## src/rtl/pi_recv_pkg.sv

```systemverilog
// pi_recv_pkg
//   Shared defaults and helpers for the Pi GPIO receive FIFO.
//   DATA_W_DEF / DEPTH_DEF / LED_W_DEF : default parameter values
//   btn_sel_t                          : board button select (peek index)
//   cnt_w(depth)                       : width of an occupancy counter holding 0..depth
package pi_recv_pkg;

    localparam int DATA_W_DEF = 8;
    localparam int DEPTH_DEF  = 4;
    localparam int LED_W_DEF  = 6;

    typedef logic [1:0] btn_sel_t;

    // Counter must represent DEPTH itself, hence one bit more than the pointer.
    function automatic int cnt_w(input int depth);
        return $clog2(depth) + 1;
    endfunction

endpackage

```

## src/rtl/pi_recv_fifo_if.sv

```systemverilog
// pi_recv_fifo_if
//   Bundles the GPIO push side, the valid/ready read port, status flags and the
//   LED debug view of pi_recv_fifo.
//   master : Pi/consumer side (drives gpio_data, write_enable, rd_ready, buttons)
//   slave  : FIFO side (drives rd_data, rd_valid, count, full, overflow, LED)
interface pi_recv_fifo_if
    import pi_recv_pkg::*;
#(
    parameter int DATA_W = DATA_W_DEF,
    parameter int DEPTH  = DEPTH_DEF,
    parameter int LED_W  = LED_W_DEF
);
    localparam int CNT_W = cnt_w(DEPTH);

    logic [DATA_W-1:0] gpio_data;
    logic              write_enable;
    logic [DATA_W-1:0] rd_data;
    logic              rd_valid;
    logic              rd_ready;
    logic [CNT_W-1:0]  count;
    logic              full;
    logic              overflow;
    btn_sel_t          buttons;
    logic [LED_W-1:0]  LED;

    modport master (
        output gpio_data, write_enable, rd_ready, buttons,
        input  rd_data, rd_valid, count, full, overflow, LED
    );

    modport slave (
        input  gpio_data, write_enable, rd_ready, buttons,
        output rd_data, rd_valid, count, full, overflow, LED
    );

endinterface

```

## src/rtl/pi_recv_mem.sv

```systemverilog
// pi_recv_mem
//   DEPTH x DATA_W storage for the receive FIFO. No reset: contents are only
//   observable through entries the control logic has marked occupied.
//   clk_i                  : clock
//   we_i, waddr_i, wdata_i : synchronous write port
//   head_addr_i/_data_o    : asynchronous read port (FIFO head)
//   peek_addr_i/_data_o    : asynchronous read port (LED peek)
module pi_recv_mem #(
    parameter int DATA_W = 8,
    parameter int DEPTH  = 4,
    localparam int AW    = $clog2(DEPTH)
) (
    input  logic              clk_i,
    input  logic              we_i,
    input  logic [AW-1:0]     waddr_i,
    input  logic [DATA_W-1:0] wdata_i,
    input  logic [AW-1:0]     head_addr_i,
    output logic [DATA_W-1:0] head_data_o,
    input  logic [AW-1:0]     peek_addr_i,
    output logic [DATA_W-1:0] peek_data_o
);

    logic [DATA_W-1:0] mem_q [DEPTH];

    always_ff @(posedge clk_i) begin
        if (we_i) begin
            mem_q[waddr_i] <= wdata_i;
        end
    end

    assign head_data_o = mem_q[head_addr_i];
    assign peek_data_o = mem_q[peek_addr_i];

endmodule

```

## src/rtl/pi_recv_fifo.sv

```systemverilog
// pi_recv_fifo
//   Captures DATA_W-bit words strobed on GPIO into a DEPTH-entry circular FIFO
//   and presents them first-word-fall-through on a valid/ready read port.
//   pi_clk : sole clock
//   rst    : synchronous, active-high reset
//   bus    : pi_recv_fifo_if.slave (push, read port, count/full/overflow, LED)
//   Build option RECV_PEEK_EN: when defined, LED shows the entry selected by
//   buttons relative to the head; otherwise LED shows the last accepted word.
module pi_recv_fifo
    import pi_recv_pkg::*;
#(
    parameter int DATA_W = DATA_W_DEF,
    parameter int DEPTH  = DEPTH_DEF,
    parameter int LED_W  = LED_W_DEF
) (
    input logic           pi_clk,
    input logic           rst,
    pi_recv_fifo_if.slave bus
);

    localparam int PTR_W = $clog2(DEPTH);
    localparam int CNT_W = cnt_w(DEPTH);

    logic [PTR_W-1:0] wr_ptr_q, wr_ptr_d;
    logic [PTR_W-1:0] rd_ptr_q, rd_ptr_d;
    logic [CNT_W-1:0] count_q, count_d;
    logic             ovf_q, ovf_d;
    logic [LED_W-1:0] led_q, led_d;

    logic              rd_valid, full, push, pop;
    logic [PTR_W-1:0]  peek_addr;
    logic [DATA_W-1:0] head_data, peek_data;

    assign rd_valid = (count_q != '0);
    assign full     = (count_q == CNT_W'(DEPTH));
    assign pop      = rd_valid && bus.rd_ready;
    // A pop in the same cycle frees the slot, so a full FIFO can still accept.
    assign push     = bus.write_enable && (!full || pop);

    // Truncation to PTR_W gives the mod-DEPTH wrap for free.
    assign peek_addr = rd_ptr_q + PTR_W'(bus.buttons);

    pi_recv_mem #(
        .DATA_W (DATA_W),
        .DEPTH  (DEPTH)
    ) u_mem (
        .clk_i       (pi_clk),
        .we_i        (push),
        .waddr_i     (wr_ptr_q),
        .wdata_i     (bus.gpio_data),
        .head_addr_i (rd_ptr_q),
        .head_data_o (head_data),
        .peek_addr_i (peek_addr),
        .peek_data_o (peek_data)
    );

    always_comb begin
        wr_ptr_d = wr_ptr_q;
        rd_ptr_d = rd_ptr_q;
        count_d  = count_q;
        ovf_d    = ovf_q;
        if (push) wr_ptr_d = wr_ptr_q + PTR_W'(1);
        if (pop)  rd_ptr_d = rd_ptr_q + PTR_W'(1);
        case ({push, pop})
            2'b10:   count_d = count_q + CNT_W'(1);
            2'b01:   count_d = count_q - CNT_W'(1);
            default: count_d = count_q;
        endcase
        if (bus.write_enable && !push) ovf_d = 1'b1;
    end

    always_ff @(posedge pi_clk) begin
        if (rst) begin
            wr_ptr_q <= '0;
            rd_ptr_q <= '0;
            count_q  <= '0;
            ovf_q    <= 1'b0;
        end else begin
            wr_ptr_q <= wr_ptr_d;
            rd_ptr_q <= rd_ptr_d;
            count_q  <= count_d;
            ovf_q    <= ovf_d;
        end
    end

    // LED is registered from the current FIFO state, so it trails the edge
    // that changed that state by one cycle.
`ifdef RECV_PEEK_EN
    logic unused_peek;
    assign unused_peek = ^peek_data;

    always_comb begin
        led_d = '0;
        // Compare at 32 bits so a 2-bit select is never truncated against a narrow count.
        if (32'(bus.buttons) < 32'(count_q)) led_d = peek_data[LED_W-1:0];
    end
`else
    logic [LED_W-1:0] last_q;
    logic             unused_peek;
    assign unused_peek = ^{peek_data, bus.buttons};

    always_ff @(posedge pi_clk) begin
        if (rst)       last_q <= '0;
        else if (push) last_q <= bus.gpio_data[LED_W-1:0];
    end

    always_comb begin
        led_d = last_q;
    end
`endif

    always_ff @(posedge pi_clk) begin
        if (rst) led_q <= '0;
        else     led_q <= led_d;
    end

    assign bus.rd_data  = head_data;
    assign bus.rd_valid = rd_valid;
    assign bus.count    = count_q;
    assign bus.full     = full;
    assign bus.overflow = ovf_q;
    assign bus.LED      = led_q;

endmodule

```

## src/flat_wrapper.sv

```systemverilog
// flat-port wrapper written by rule: the top's interface ports become plain ports
module pi_recv_fifo_flat import pi_recv_pkg::*;
#(
    parameter int DATA_W = DATA_W_DEF,
    parameter int DEPTH  = DEPTH_DEF,
    parameter int LED_W  = LED_W_DEF
)
  (pi_clk, rst, bus_gpio_data, bus_write_enable, bus_rd_ready, bus_buttons, bus_rd_data, bus_rd_valid, bus_count, bus_full, bus_overflow, bus_LED);
  pi_recv_fifo_if #(.DATA_W(DATA_W), .DEPTH(DEPTH), .LED_W(LED_W)) bus_i ();
  input logic pi_clk;
  input logic rst;
  input wire logic [$bits(bus_i.gpio_data)-1:0] bus_gpio_data;
  input wire logic [$bits(bus_i.write_enable)-1:0] bus_write_enable;
  input wire logic [$bits(bus_i.rd_ready)-1:0] bus_rd_ready;
  input wire logic [$bits(bus_i.buttons)-1:0] bus_buttons;
  output wire logic [$bits(bus_i.rd_data)-1:0] bus_rd_data;
  output wire logic [$bits(bus_i.rd_valid)-1:0] bus_rd_valid;
  output wire logic [$bits(bus_i.count)-1:0] bus_count;
  output wire logic [$bits(bus_i.full)-1:0] bus_full;
  output wire logic [$bits(bus_i.overflow)-1:0] bus_overflow;
  output wire logic [$bits(bus_i.LED)-1:0] bus_LED;
  assign bus_i.gpio_data = bus_gpio_data;
  assign bus_i.write_enable = bus_write_enable;
  assign bus_i.rd_ready = bus_rd_ready;
  assign bus_i.buttons = bus_buttons;
  assign bus_rd_data = bus_i.rd_data;
  assign bus_rd_valid = bus_i.rd_valid;
  assign bus_count = bus_i.count;
  assign bus_full = bus_i.full;
  assign bus_overflow = bus_i.overflow;
  assign bus_LED = bus_i.LED;
  pi_recv_fifo #(.DATA_W(DATA_W), .DEPTH(DEPTH), .LED_W(LED_W)) u_core (.pi_clk(pi_clk), .rst(rst), .bus(bus_i));
endmodule
```

## config.mk

```make
export PLATFORM = ihp-sg13g2
export DESIGN_NAME = pi_recv_fifo_flat
export DESIGN_NICKNAME = d
export VERILOG_FILES = /design/src/rtl/pi_recv_pkg.sv /design/src/rtl/pi_recv_fifo_if.sv /design/src/rtl/pi_recv_mem.sv /design/src/rtl/pi_recv_fifo.sv /design/src/flat_wrapper.sv
export SDC_FILE = /design/constraint.sdc
export NUM_CORES = 1
export LEC_CHECK = 0
export BUFFER_PORTS_ARGS = -buffer_cell sg13g2_buf_2
export CAP_MARGIN = 20
export CORE_UTILIZATION = 57
export DETAILED_ROUTE_END_ITERATION = 6
export HOLD_SLACK_MARGIN = 0.02
export PLACE_DENSITY = 0.82
export SYNTH_ARGS = -nofsm -noshare
export SYNTH_HDL_FRONTEND = slang
export SYNTH_SLANG_ARGS = --single-unit
```

## constraint.sdc

```tcl
create_clock -name pi_clk -period 2.5 [get_ports pi_clk]
set_clock_uncertainty 0.05 [all_clocks]
set_input_delay 0 -clock pi_clk [delete_from_list [all_inputs] [get_ports pi_clk]]
set_output_delay 0 -clock pi_clk [all_outputs]
set_load 0.01 [all_outputs]
```

==> results.md <==
- Outcome: complete, no violations
- Part of the power in registers: 0.725
- Buffers added on ports: 31
- Drt initial violations: 61
- Root Buffer: buf_4
- Pwr dens: ~390 mW/mm^2
- Max Freq: between 600 and 700 MHz
- Crit path DAT: 1510 ps
- Final min period: 1450 ps
- ANT cells: 0
- Kind of critical path: reg2reg
- DR vias: 1,450
- Avg Synthesized Cell Area: between 20 and 25 um^2
- MaxCap Viol Count: 0
- Sequential share of the synthesized area: 0.619
- Final hold vios: 0
- Req. time, crit path: 2560 ps
- Reg2reg start: u_core.bus.count[2]
- Internal power: 1.70 mW
- Proportion of layout cells with a drive suffix above 1: 0.160
- Metal2 wire length: between 3000 and 4000 um
- Setup TNS: 0 ps
- Worst hold path startpoint: bus_write_enable
- Final period utilization: 0.580
- Detailed placement HPWL: 4460 um
- Die X-Extent: 122 um
- # Taps: 0
- Register bit total from synthesis: 54
- Cells along the critical path: nand2b_1 -> o21ai_1 -> nor3_2 -> mux2_1
- Initial core utilization: 0.598
- Placed cell count: 254
- TritonCTS buffer count: 9
- Largest net degree at the start of global routing: 9
- Layout Cells excl Fill: 275
- Mapped Cells: 171
- Clk buf depth: 2
- Total Routed Length: roughly 6100 um
- Final ANT Viol Nets: 0
- VDD IR max: 2.02 mV
- Distinct cells, synth: 27
- Metal4 wire length: 41 um
- Post-Synthesis Cell Area: 0.00427 mm^2
- Max-fanout violation count: 0
- GPL Wtd Cong: 0.482
- GR Overflow Total: 0
- Final slew viol count: 0
- First-pass GRT wire length: roughly 10,000 um
- Gr usage total: 0.0625
- Vias/cell: between 5 and 6
- Metal3 wire len: ~2700 um
- Standard-cell rows: 22
- P_leak: ~150 nW
- Initial antenna violation count: 0
- Synthesis Warnings: 1
- Setup violations, final: 0
- Die ar.: 0.0148 mm^2
- CTS Sinks: between 50 and 60
- Wirelength per Cell: 22.4 um
- Max H-tree Level: 3
- # IOs: 34
- Logic pwr share: 0.122
- Drt drc: 0
- Critical Path End Type: flop
- Nets: 289
- Hold Crit Class: in2reg
- TritonRoute pass-1 iters: 4
- Peak per-stage delay on the critical path: 430 ps
- Tightest Pin Transition: around 450 ps
- Startpoint Class: flop
- Area growth, synth to finish: 21.9%
- Slew Limit Headroom: 0.819
- Clock Latency Late Sink: 230 ps
- Sw Ratio: 0.161
- CTS tree: built
- Crit path launch: u_core.bus.count[2]
- Sw Pwr: about 0.33 mW
- Worst-path fanout max: 8
- Die Y: about 120 um
- Vias in the first global route: ~1,700
- Worst-path clk slew: 50 ps
- Critical path's slowest cell: nor3_2
- Clk pwr share: 0.153
- Core ar.: 0.00715 mm^2
- RSZ-0062 raised after global routing: false
[layout by cell type, fill, tap and decap left out, types with 9 or more instances in the layout]
cell type,instances
dfrbpq_1,54
o21ai_1,10
buf_2,31
buf_4,9
dlygate4sd3_1,10
tiehi,54
mux2_1,32
[registers in the layout, summed over array words and instances, names as in the netlist, named ones only]
name / cells
u_core.u_mem.mem_q: 32
u_core.bus.LED: 6
u_core.last_q: 6
u_core.bus.count: 3
u_core.rd_ptr_q: 2
u_core.wr_ptr_q: 2
u_core.bus.overflow: 1
[synth_stat cells]
master | n | area (um^2)
nand2b_1 | 8 | 72.6
buf_2 | 1 | 9.07
and2_1 | 1 | 9.07
or3_1 | 2 | 25.4
nor2_2 | 2 | 21.8
buf_1 | 4 | 29.0
nand2_1 | 8 | 58.1
nand3_1 | 3 | 27.2
nor3_2 | 2 | 32.7
nor4_1 | 1 | 10.9
inv_1 | 1 | 5.44
mux4_1 | 8 | 305
nand3b_1 | 1 | 12.7
buf_4 | 1 | 14.5
nor2_1 | 8 | 58.1
dfrbpq_1 | 54 | 2650
buf_8 | 1 | 23.6
mux2_1 | 32 | 581
or2_1 | 3 | 27.2
a21o_1 | 1 | 12.7
xor2_1 | 4 | 58.1
tiehi | 1 | 7.26
o21ai_1 | 10 | 90.7
nor2b_1 | 8 | 72.6
and4_1 | 1 | 14.5
xnor2_1 | 1 | 14.5
a21oi_1 | 4 | 36.3
[metrics by stage]
stage	power (mW)	setup WS (ps)	instance area (um^2)	utilization	hold WS, ps
floorplan	1.64	1350	4660	-	11.3
global placement	1.72	1080	4910	0.687	107
detailed placement	1.73	1050	4910	0.687	115
CTS	2.04	1030	5210	0.730	53.7
global route	2.10	907	5210	0.730	72.2
finish	2.03	1050	5210	0.730	63.6
[critical path, delay by kind of cell, from the launching register on]
kind | cells | cell delay [ps]
muxes | 1 | 250
AOI/OAI and AO/OA | 1 | 240
DFF | 1 | 240
and+or+nand+nor | 2 | 540
[layer usage]
metal | global-route usage | part of all wire
Metal2 | 0.159 | 0.56
Metal3 | 0.0977 | 0.44
Metal4 | 0 | 0.0067
Metal5 | 0 | 0
[worst paths after layout]
path                         endpoint  slack (ps)  cells after the start
min               u_core.bus.count[0]          60                      4
max          u_core.u_mem.mem_q[2][6]        1050                      4
min reg2reg         u_core.bus.LED[2]         230                      1
max reg2reg  u_core.u_mem.mem_q[2][6]        1050                      4
[logic make-up (layout without fill, tap and decap cells)]
| logic type | after synthesis | count (layout) | share of synthesized area |
|---|---|---|---|
| XOR/XNOR | 5 | 5 | 0.0170 |
| AND/OR/NAND/NOR | 48 | 48 | 0.104 |
| multiplexers | 40 | 40 | 0.207 |
| flip-flops | 54 | 54 | 0.619 |
| buffers and inverters | 8 | 59 | 0.0191 |
| AO/OA/AOI/OAI | 15 | 15 | 0.0327 |
| other | 1 | 54 | 0.00170 |
[power by group through the flow]
stage	logic (mW)	clock network [mW]	registers [mW]
floorplan	0.182	0	1.46
global placement	0.232	0	1.48
detailed placement	0.238	0	1.49
CTS	0.250	0.318	1.47
global route	0.271	0.343	1.49
finish	0.248	0.311	1.47
[timing repair]
| item | 4_1_cts | 5_1_grt |
|---|---|---|
| hold endpoints to repair | 45 | 0 |
| resized for setup | 0 | 0 |
| hold buffers | 10 | 0 |
| setup buffers | 0 | 0 |
[area by class of cell]
class                      count  area (um^2)
fill                         299         1930
clock inverter                 2         10.9
clock buffer                   9          131
multi-input combinational    108         1540
inverter                       1         5.44
timing repair buffer          47          488
tie                           54          392
sequential                    54         2650
Power figures use the tool's default switching activity.
